File: src/rtl/flash_pkg.sv
// Shared encodings for the JPEG flash session sequencer: master commands,
// session states and the default header-timeout depth.
package flash_pkg;

   localparam int DEF_HDR_TIMEOUT = 4096;

   typedef enum logic [1:0] {
      CMD_IDLE  = 2'b00,
      CMD_OPEN  = 2'b01,
      CMD_WRITE = 2'b10,
      CMD_CLOSE = 2'b11
   } cmd_t;

   typedef enum logic [2:0] {
      S_IDLE,
      S_WAIT_DIM,
      S_HDR_START,
      S_HDR_RUN,
      S_DATA,
      S_CLOSE,
      S_DONE,
      S_ERR
   } state_t;

   function automatic cmd_t cmd_for(input state_t s);
      case (s)
         S_WAIT_DIM:                   return CMD_OPEN;
         S_HDR_START, S_HDR_RUN, S_DATA: return CMD_WRITE;
         S_CLOSE:                      return CMD_CLOSE;
         default:                      return CMD_IDLE;
      endcase
   endfunction

   // Idle-like states are the only ones that accept a new session request.
   function automatic logic is_session(input state_t s);
      return !(s == S_IDLE || s == S_DONE || s == S_ERR);
   endfunction

endpackage

File: src/rtl/flash_session_ctrl_if.sv
// Session-level signals between the sequencer, the header/data writer pair
// and the flash master. master = the sequencer, slave = its surroundings.
interface flash_session_ctrl_if
   import flash_pkg::*;
#(
   parameter int CNT_W = 32
);

   logic             go;
   logic             dimensions_valid;
   logic             hdr_busy;
   logic             d_write;
   logic             eof_in;
   logic             s_halt;
   logic             hdr_start;
   logic             data_en;
   logic             session_busy;
   logic             done;
   logic             error;
   cmd_t             m_cmd;
   logic [CNT_W-1:0] word_count;

   modport master (
      input  go, dimensions_valid, hdr_busy, d_write, eof_in, s_halt,
      output hdr_start, data_en, session_busy, done, error, m_cmd, word_count
   );

   modport slave (
      output go, dimensions_valid, hdr_busy, d_write, eof_in, s_halt,
      input  hdr_start, data_en, session_busy, done, error, m_cmd, word_count
   );

endinterface

File: src/rtl/flash_sess_wdog.sv
// Header-phase watchdog: counts enabled cycles since clear and flags the
// cycle on which the count would reach LIMIT.
module flash_sess_wdog
   import flash_pkg::*;
#(
   parameter int LIMIT = DEF_HDR_TIMEOUT
) (
   input  logic clk_in,
   input  logic rst,
   input  logic clr,
   input  logic en,
   output logic expire
);

   localparam int CW = $clog2(LIMIT + 1);

   logic [CW-1:0] count;

   always_ff @(posedge clk_in or negedge rst) begin
      if (!rst) begin
         count <= '0;
      end else if (clr) begin
         count <= '0;
      end else if (en && count != CW'(LIMIT)) begin
         count <= count + 1'b1;
      end
   end

   // Fires on the LIMIT-th enabled cycle, so the owner leaves on that edge.
   assign expire = en && (count == CW'(LIMIT - 1));

endmodule

File: src/rtl/flash_session_ctrl.sv
// Sequencer for one JPEG file write to flash: open, header, data, close.
// Optional header timeout enabled by defining FLASH_SESSION_TIMEOUT_EN.
module flash_session_ctrl
   import flash_pkg::*;
#(
   parameter int HDR_TIMEOUT = DEF_HDR_TIMEOUT,
   parameter int CNT_W       = 32
) (
   input logic                  clk_in,
   input logic                  rst,
   flash_session_ctrl_if.master bus
);

`ifdef FLASH_SESSION_TIMEOUT_EN
   localparam bit TIMEOUT_EN = 1'b1;
`else
   localparam bit TIMEOUT_EN = 1'b0;
`endif

   if (HDR_TIMEOUT < 1) begin : g_bad_timeout
      $error("HDR_TIMEOUT must be at least 1");
   end

   state_t           state, state_next;
   logic             hdr_seen;
   logic             expire;
   logic             go_ok;
   logic             count_en;
   logic [CNT_W-1:0] word_count;

   cmd_t m_cmd_q, cmd_next;
   logic hdr_start_q, hdr_start_next;
   logic data_en_q, data_en_next;
   logic busy_q, busy_next;
   logic done_q, done_next;
   logic err_q, err_next;

   assign go_ok    = bus.go && !is_session(state);
   assign count_en = (state == S_DATA) && bus.d_write && !bus.s_halt;

`ifdef FLASH_SESSION_TIMEOUT_EN
   flash_sess_wdog #(
      .LIMIT(HDR_TIMEOUT)
   ) u_wdog (
      .clk_in (clk_in),
      .rst    (rst),
      .clr    (state != S_HDR_RUN),
      .en     ((state == S_HDR_RUN) && !hdr_seen),
      .expire (expire)
   );
`else
   assign expire = 1'b0;
`endif

   always_comb begin
      // NOTE: defaults first, so no branch of the case can infer a latch.
      state_next = state;
      case (state)
         S_IDLE:      if (bus.go) state_next = S_WAIT_DIM;
         S_WAIT_DIM:  if (bus.dimensions_valid) state_next = S_HDR_START;
         S_HDR_START: state_next = S_HDR_RUN;
         S_HDR_RUN: begin
            // A header beat on the expiry cycle outranks the timeout.
            if (!bus.hdr_busy) begin
               if (hdr_seen)    state_next = S_DATA;
               else if (expire) state_next = S_ERR;
            end
         end
         S_DATA:      if (bus.eof_in) state_next = S_CLOSE;
         S_CLOSE:     if (!bus.s_halt) state_next = S_DONE;
         S_DONE:      state_next = bus.go ? S_WAIT_DIM : S_IDLE;
         S_ERR:       if (bus.go) state_next = S_WAIT_DIM;
         default:     state_next = S_IDLE;
      endcase

      // Outputs are decoded from the next state and registered, so they
      // change on the same edge as the state they describe.
      cmd_next       = cmd_for(state_next);
      hdr_start_next = (state_next == S_HDR_START);
      data_en_next   = (state_next == S_DATA);
      busy_next      = is_session(state_next);
      done_next      = (state_next == S_DONE);
      err_next       = TIMEOUT_EN && (state_next == S_ERR);
   end

   // NOTE: sequential state uses non-blocking assignments only.
   always_ff @(posedge clk_in or negedge rst) begin
      if (!rst) begin
         state       <= S_IDLE;
         hdr_seen    <= 1'b0;
         word_count  <= '0;
         m_cmd_q     <= CMD_IDLE;
         hdr_start_q <= 1'b0;
         data_en_q   <= 1'b0;
         busy_q      <= 1'b0;
         done_q      <= 1'b0;
         err_q       <= 1'b0;
      end else begin
         state       <= state_next;
         m_cmd_q     <= cmd_next;
         hdr_start_q <= hdr_start_next;
         data_en_q   <= data_en_next;
         busy_q      <= busy_next;
         done_q      <= done_next;
         err_q       <= err_next;

         if (state == S_HDR_START) begin
            hdr_seen <= 1'b0;
         end else if (state == S_HDR_RUN && bus.hdr_busy) begin
            hdr_seen <= 1'b1;
         end

         // Wraps silently; the count is held after DONE until the next go.
         if (go_ok) begin
            word_count <= '0;
         end else if (count_en) begin
            word_count <= word_count + 1'b1;
         end
      end
   end

   assign bus.m_cmd        = m_cmd_q;
   assign bus.hdr_start    = hdr_start_q;
   assign bus.data_en      = data_en_q;
   assign bus.session_busy = busy_q;
   assign bus.done         = done_q;
   assign bus.error        = err_q;
   assign bus.word_count   = word_count;

endmodule
File: src/flat_wrapper.sv
// flat-port wrapper written by rule: the top's interface ports become plain ports
module flash_session_ctrl_flat import flash_pkg::*;
#(
   parameter int HDR_TIMEOUT = DEF_HDR_TIMEOUT,
   parameter int CNT_W       = 32
)
  (clk_in, rst, bus_go, bus_dimensions_valid, bus_hdr_busy, bus_d_write, bus_eof_in, bus_s_halt, bus_hdr_start, bus_data_en, bus_session_busy, bus_done, bus_error, bus_m_cmd, bus_word_count);
  flash_session_ctrl_if #(.CNT_W(CNT_W)) bus_i ();
  input logic clk_in;
  input logic rst;
  input wire logic [$bits(bus_i.go)-1:0] bus_go;
  input wire logic [$bits(bus_i.dimensions_valid)-1:0] bus_dimensions_valid;
  input wire logic [$bits(bus_i.hdr_busy)-1:0] bus_hdr_busy;
  input wire logic [$bits(bus_i.d_write)-1:0] bus_d_write;
  input wire logic [$bits(bus_i.eof_in)-1:0] bus_eof_in;
  input wire logic [$bits(bus_i.s_halt)-1:0] bus_s_halt;
  output wire logic [$bits(bus_i.hdr_start)-1:0] bus_hdr_start;
  output wire logic [$bits(bus_i.data_en)-1:0] bus_data_en;
  output wire logic [$bits(bus_i.session_busy)-1:0] bus_session_busy;
  output wire logic [$bits(bus_i.done)-1:0] bus_done;
  output wire logic [$bits(bus_i.error)-1:0] bus_error;
  output wire logic [$bits(bus_i.m_cmd)-1:0] bus_m_cmd;
  output wire logic [$bits(bus_i.word_count)-1:0] bus_word_count;
  assign bus_i.go = bus_go;
  assign bus_i.dimensions_valid = bus_dimensions_valid;
  assign bus_i.hdr_busy = bus_hdr_busy;
  assign bus_i.d_write = bus_d_write;
  assign bus_i.eof_in = bus_eof_in;
  assign bus_i.s_halt = bus_s_halt;
  assign bus_hdr_start = bus_i.hdr_start;
  assign bus_data_en = bus_i.data_en;
  assign bus_session_busy = bus_i.session_busy;
  assign bus_done = bus_i.done;
  assign bus_error = bus_i.error;
  assign bus_m_cmd = bus_i.m_cmd;
  assign bus_word_count = bus_i.word_count;
  flash_session_ctrl #(.HDR_TIMEOUT(HDR_TIMEOUT), .CNT_W(CNT_W)) u_core (.clk_in(clk_in), .rst(rst), .bus(bus_i));
endmodule
File: config.mk
export PLATFORM = ihp-sg13g2
export DESIGN_NAME = flash_session_ctrl_flat
export DESIGN_NICKNAME = d
export VERILOG_FILES = /design/src/rtl/flash_pkg.sv /design/src/rtl/flash_session_ctrl_if.sv /design/src/rtl/flash_sess_wdog.sv /design/src/rtl/flash_session_ctrl.sv /design/src/flat_wrapper.sv
export SDC_FILE = /design/constraint.sdc
export NUM_CORES = 1
export LEC_CHECK = 0
export BUFFER_PORTS_ARGS = -buffer_cell sg13g2_buf_2
export CAP_MARGIN = 20
export CORE_UTILIZATION = 50
export CTS_CLUSTER_DIAMETER = 200
export DETAILED_ROUTE_END_ITERATION = 6
export GPL_TIMING_DRIVEN = 0
export HOLD_SLACK_MARGIN = 0.02
export MAX_ROUTING_LAYER = Metal4
export PLACE_DENSITY_LB_ADDON = 0.05
export SETUP_SLACK_MARGIN = 0.02
export SYNTH_ARGS = -nofsm -noshare
export SYNTH_HDL_FRONTEND = slang
export SYNTH_SLANG_ARGS = --single-unit
export TNS_END_PERCENT = 20
File: constraint.sdc
create_clock -name clk_in -period 1.1 [get_ports clk_in]
set_input_delay 0.165 -clock clk_in [delete_from_list [all_inputs] [get_ports clk_in]]
set_output_delay 0.165 -clock clk_in [all_outputs]
set_load 0.03 [all_outputs]
==> flow_summary_export.csv, run 1 <==
group,metric,value,unit
synth,netlist.top_cell.by_area,"dfrbpq_1",
timing,max_freq,800.8,MHz
placed_design,place_inst,294,
synth,synth_top_area_share,0.5233,
route,vias,2003,
route,wl_metal3,3232,µm
run_status,violations,"setup timing",
run_status,status,"finished, violations left",
timing,hold_viol,0,
clock_network,ctsLongestPathBuffers,2,
synth,ys_warn_count,1,
clock_network,cts_made_buffers,9,
global_route,grt_max_degree,9,
clock_network,clk-insertion-delay-late,0.22,ns
timing,period_share,1.135,
placed_design,dp_hpwl,5594,µm
timing,tightestPinTransition,0.2646,ns
synth,ys_top_cells_by_area,"dfrbpq_1, nor2_1, xor2_1",
finish,nNetsFinal,343,
die,pin_count,47,
timing,finalClockSkew,0.003827,ns
route,metal2_length,4519,µm
die,core_area,0.007679,mm²
critical_path,ff2ff_setup_slack,-0.15,ns
hold_path,holdCritPathClass,"in2reg",
die,rows,23,
route,wire_per_inst,23.76,µm
global_route,grt_usage,0.09875,
power,leakage,195.6,nW
route,drt-pass1-iter-count,4,
route,ant_nets,0,
finish,drive_above_1_share,0.3206,
placed_design,place_congestion,0.6155,
synth,synth.distinct_cells,28,
critical_path,critPathCaptureType,"flop",
route,routed_wl,8080,µm
clock_network,clkSlewWorstSetupHoldPaths,0.05,ns
finish,layout.cells.most_common,"buf_2",
synth,avgSynthCellArea,16.80,µm²
timing,holdWs,0.1236,ns
die,taps,0,
synth,ys_ff_latch,42,
timing,setup_viol,29,
critical_path,criticalPathCategory,"reg2reg",
synth,synth_area,0.003932,mm²
die,dieArea,0.01530,mm²
clock_network,cts.sink_count,42,
route,drtIter0Drc,105,
route,wl_metal4,328,µm
finish,utilization,0.6531,
finish,fin_cells,340,
timing,fin_ws,-0.1487,ns
route,dr.max_layer_used,"Metal4",
global_route,grt-ovfl-total,0,
finish,diodes,0,
timing,rsz0062_at_grt,"true",
critical_path,startpoint_type,"flop",
die,die_w,123.7,µm
route,viasPerCell,5.891,
clock_network,holdBufCountCts,0,
die,die_y,123.7,µm
critical_path,crit_fanout,5,
placed_design,portBuffers,45,
power,peakVddDrop,0.01118,V
route,drc,0,
placed_design,dp_slack,-0.4243,ns
clock_network,cts_root_buffer,"buf_4",
finish,area_delta_synth_final,27.55,%
timing,drv_fanout,0,
critical_path,arrival,1.36,ns
timing,relSlewSlack,0.8945,
critical_path,cp.required,1.21,ns
global_route,grt_pass1_wl,12280,µm
finish,layout_common_cells,"buf_2, buf_1, nor2_1",
clock_network,htreeDepth,3,
synth,synthesis.nets,242,
die,initial_core_util,0.5121,
synth,synthCells,234,
timing,period_needed,1.249,ns
finish,fillerInstances,384,
synth,seq_area_frac_synth,0.5233,
clock_network,tritoncts,"done",
global_route,grt_pass1_vias,1917,
flow_run,drv_cap,0,
power,pwr_density_cell,791.2,mW/mm²
timing,maxSlewViolCount,0,
global_route,antenna_found_initial,0,
timing,tns,-2.072,ns
==> logic make-up (layout without fill, tap and decap cells) <==
| logic type | count (synthesis) | after routing | synth area share |
|---|---|---|---|
| AOI/OAI and AO/OA | 28 | 28 | 0.06596 |
| xor gates and xnor gates | 26 | 26 | 0.09599 |
| buffers and inverters | 22 | 128 | 0.03830 |
| DFF | 42 | 42 | 0.5233 |
| muxes | 1 | 1 | 0.004615 |
| other | 1 | 1 | 0.001846 |
| and+or+nand+nor | 114 | 114 | 0.2700 |
==> synthesized netlist by cell type (all sizes together) <==
cell / n
or2: 5
nand2: 10
o21ai: 13
xnor2: 10
nor2b: 3
dfrbpq: 42
and4: 1
or3: 5
or4: 1
nor2: 36
a21oi: 12
xor2: 16
a22oi: 3
nor3: 5
nand3: 12
buf: 13
inv: 9
nor4: 6
nand3b: 2
mux2: 1
tielo: 1
nand2b: 7
and3: 2
and2: 4
nand4: 15
==> layout make-up <==
| class | instances | area (µm²) | area share |
|---|---|---|---|
| repair buffers | 94 | 854.6 | 0.1704 |
| flip-flops and latches | 42 | 2090 | 0.4168 |
| clock inverters | 6 | 32.66 | 0.006512 |
| inverters | 9 | 50.80 | 0.01013 |
| multi-input cells | 169 | 1765 | 0.3520 |
| plain buffers | 9 | 76.20 | 0.01520 |
| clock buffers | 10 | 137.9 | 0.02750 |
| tie cells | 1 | 7.258 | 0.001447 |
==> where the power goes <==
| part | total (mW) | internal [mW] | switching, mW |
|---|---|---|---|
| logic | 0.904 | 0.367 | 0.537 |
| registers | 2.36 | 2.31 | 0.0565 |
| clock network | 0.702 | 0.328 | 0.374 |
| total | 3.97 | 3.00 | 0.967 |
==> worst paths after layout <==
check	from	to	depth (start not counted)
hold reg to reg	u_core.hdr_seen	u_core.hdr_seen	2
min in group asynchronous	rst	u_core.bus.word_count[20]	2
max in group asynchronous	rst	u_core.bus.word_count[24]	3
setup / recovery	u_core.bus.word_count[4]	u_core.bus.word_count[15]	7
hold / removal	bus_dimensions_valid	u_core.bus.hdr_start	2
setup reg to reg	u_core.bus.word_count[4]	u_core.bus.word_count[15]	7
==> flip-flops by register name, indices dropped and copies added (netlist names) <==
register                 count
u_core.bus.word_count       32
u_core.bus.m_cmd             2
u_core.state                 3
u_core.bus.hdr_start         1
u_core.hdr_seen              1
u_core.bus.session_busy      1
u_core.bus.data_en           1
u_core.bus.done              1
==> metrics by stage <==
step	instance area, µm²	total power [mW]
after global routing	5015	4.131
after floorplan	3959	2.871
final	5015	3.968
after detailed placement	4476	3.133
after CTS	4866	3.936
after global placement	4367	3.089
==> what timing repair did <==
item | CTS | global route
pin swaps | 22 | 16
resized for setup | 22 | 20
cloned | 0 | 0
setup buffers | 19 | 22
setup endpoints to repair | 32 | 36
==> worst max-delay path, stage by stage (launching register included) <==
cell,delay (ns)
dfrbpq_2,0.22
nand4_1,0.10
buf_2,0.11
or4_1,0.26
buf_1,0.10
nor4_1,0.16
xnor2_1,0.13
nor2_1,0.05
==> metal layers <==
layer,GRT usage,vias to the layer above
Metal3,0.1016,66
Metal1,-,1035
Metal5,-,-
Metal4,0,0
Metal2,0.1937,902
Power figures use the tool's default switching activity.
==> run 2: changes to the inputs <==
--- a/config.mk
+++ b/config.mk
@@ -7,7 +7,7 @@
 export LEC_CHECK = 0
 export BUFFER_PORTS_ARGS = -buffer_cell sg13g2_buf_2
 export CAP_MARGIN = 20
-export CORE_UTILIZATION = 50
+export CORE_UTILIZATION = 55
 export CTS_CLUSTER_DIAMETER = 200
 export DETAILED_ROUTE_END_ITERATION = 6
 export GPL_TIMING_DRIVEN = 0
@@ -17,5 +17,6 @@
 export SETUP_SLACK_MARGIN = 0.02
 export SYNTH_ARGS = -nofsm -noshare
 export SYNTH_HDL_FRONTEND = slang
+export SYNTH_HIERARCHICAL = 1
 export SYNTH_SLANG_ARGS = --single-unit
-export TNS_END_PERCENT = 20
+export TNS_END_PERCENT = 30
==> constraint.sdc (replaced) <==
create_clock -name clk_in -period 1.5 [get_ports clk_in]
set_input_delay 0.225 -clock clk_in [delete_from_list [all_inputs] [get_ports clk_in]]
set_output_delay 0.225 -clock clk_in [all_outputs]
set_load 0.03 [all_outputs]
==> flow_summary_export.csv, run 2 <==
group,metric,value,unit
finish,nNetsFinal,332,
synth,seq_area_frac_synth,0.5004,
timing,period_needed,1.378,ns
critical_path,cp.required,1.61,ns
power,pwr_density_cell,580.7,mW/mm²
synth,synth_ff_type,"dfrbpq_1",
die,initial_core_util,0.5754,
clock_network,clk-insertion-delay-late,0.22,ns
synth,ys_ff_latch,42,
clock_network,tritoncts,"done",
timing,period_share,0.9188,
placed_design,portBuffers,45,
hold_path,min_to,"u_core/hdr_seen",
route,wl_metal3,3166,µm
die,taps,0,
die,pin_count,47,
route,drt-pass1-iter-count,4,
critical_path,slowest_stage,"dfrbpq_1",
timing,tns,0,ns
power,leakage,165.7,nW
finish,layout_common_cells,"buf_2, dfrbpq_1, nor2_1",
timing,fin_ws,0.1217,ns
power,p_total,2.823,mW
finish,largest_register_ffs,32,
critical_path,criticalPathCategory,"reg2reg",
die,rows,22,
finish,regMostFlops,"u_core/bus.word_count",
global_route,grt_max_degree,9,
clock_network,htreeDepth,3,
global_route,grt_pass1_wl,12480,µm
timing,holdWs,0.1877,ns
critical_path,critPathCaptureType,"flop",
hold_path,min_from,"bus_hdr_busy",
timing,relSlewSlack,0.8841,
critical_path,cpMostUsedCell,"and4_1",
die,die_w,121.5,µm
synth,avgSynthCellArea,16.78,µm²
finish,drive_above_1_share,0.2439,
route,routed_wl,7559,µm
die,die_y,121.5,µm
finish,seqCellArea,0.002058,mm²
synth,synthCells,245,
global_route,grt-ovfl-total,0,
hold_path,whs_path_depth,3,
critical_path,arrival,1.49,ns
global_route,grt_pass1_vias,2012,
timing,hold_viol,0,
die,dieArea,0.01475,mm²
clock_network,clkSlewWorstSetupHoldPaths,0.04,ns
clock_network,cts_root_buffer,"buf_4",
synth,ys_top_cells_by_count,"dfrbpq_1, nor2_1, o21ai_1",
route,viasPerCell,5.845,
critical_path,crit_chain,"and4_1, buf_2, and4_1, nand3_1, buf_4, buf_1, nor3_2, mux2_1",
route,vias,1917,
critical_path,r2r_start,"u_core/bus.word_count[6]",
timing,max_freq,725.6,MHz
critical_path,ff2ff_setup_slack,0.12,ns
timing,maxSlewViolCount,0,
finish,layout.cells.most_common,"buf_2",
clock_network,ctsLongestPathBuffers,2,
finish,fin_cells,328,
route,wl_metal4,215,µm
power,peakVddDrop,0.01158,V
timing,rsz0062_at_grt,"true",
synth,ys_warn_count,4,
timing,setup_viol,0,
timing,finalClockSkew,0.003188,ns
route,metal2_length,4177,µm
flow_run,drv_cap,0,
placed_design,place_inst,311,
placed_design,placed_area,0.004672,mm²
synth,synth_area,0.004111,mm²
synth,synth.distinct_cells,32,
route,drtIter0Drc,108,
critical_path,crit_fanout,8,
global_route,antenna_found_initial,0,
route,wire_per_inst,23.05,µm
finish,final_area,0.004861,mm²
die,core_area,0.007145,mm²
synth,synthesis.nets,253,
synth,ys_top_cells_by_area,"dfrbpq_1, xor2_1, nor2_1",
placed_design,place_congestion,0.5990,
finish,area_delta_synth_final,18.23,%
run_status,status,"complete, no violations",
clock_network,cts.sink_count,42,
synth,yosysMostFrequentCell,"dfrbpq_1",
hold_path,holdCritPathClass,"in2reg",
critical_path,critPathMaxStageDelay,0.24,ns
synth,netlist.top_cell.by_area,"dfrbpq_1",
synth,synth_top_area_share,0.5004,
finish,fillerInstances,363,
finish,utilization,0.6803,
critical_path,reg2regPathDepth,8,
route,ant_nets,0,
timing,tightestPinTransition,0.2905,ns
timing,drv_fanout,0,
placed_design,dp_hpwl,5931,µm
clock_network,cts_made_buffers,9,
placed_design,dp_slack,-0.05929,ns
route,drc,0,
global_route,grt_usage,0.1053,
finish,diodes,0,
critical_path,startpoint_type,"flop",
critical_path,reg2reg_to,"u_core/bus.word_count[20]",
finish,multiInputGateArea,0.001860,mm²
==> run 2: layout make-up <==
class / count / area share
Timing Repair Buffer: 68 / 0.1206
Clock buffer: 9 / 0.02688
Tie cell: 1 / 0.001493
Multi-Input combinational cell: 180 / 0.3826
Inverter: 8 / 0.008959
Sequential cell: 42 / 0.4233
Buffer: 14 / 0.02949
Clock inverter: 6 / 0.006719
==> run 2: layer usage <==
metal / vias up / track usage / share of wire
Metal5: - / - / 0
Metal4: 0 / 0 / 0.028
Metal3: 43 / 0.1120 / 0.42
Metal2: 835 / 0.2019 / 0.55
Metal1: 1039 / - / -
==> run 2: repair_timing <==
item / 4_1_cts / 5_1_grt
hold endpoints to repair: 0 / 0
gates resized for setup: 2 / 4
setup endpoints to repair: 16 / 24
setup buffers: 0 / 2
hold buffers: 0 / 0
pin swaps: 0 / 2
==> run 2: power breakdown <==
| part | switching [mW] | internal (mW) |
|---|---|---|
| clock network | 0.257 | 0.232 |
| registers | 0.0438 | 1.69 |
| logic | 0.358 | 0.247 |
| total | 0.658 | 2.16 |
==> run 2: how the worst max path moves through the flow <==
stage | slack, ns | to | from
finish | 0.12 | u_core/bus.word_count[20] | u_core/bus.word_count[6]
detailed placement | -0.06 | u_core/bus.word_count[10] | u_core/state[2]
floorplan | 0.26 | u_core/bus.word_count[20] | u_core/bus.word_count[8]
CTS | 0.02 | u_core/bus.word_count[3] | u_core/state[2]
global placement | 0.27 | u_core/bus.word_count[20] | u_core/bus.word_count[9]
global route | -0.006 | u_core/bus.word_count[31] | u_core/state[1]
==> run 2: cell families after synthesis <==
logic type	synth area share
and+or+nand+nor	0.2966
DFF	0.5004
AOI/OAI and AO/OA	0.08252
buffers and inverters	0.04545
xor gates and xnor gates	0.06002
muxes	0.01324
other	0.001765
==> run 2: critical path, delay by kind of cell, from the launching register on <==
family / cells / cell delay, ns
buffers and inverters: 3 / 0.35
flip-flops: 1 / 0.24
multiplexers: 1 / 0.18
AND/OR/NAND/NOR: 4 / 0.50
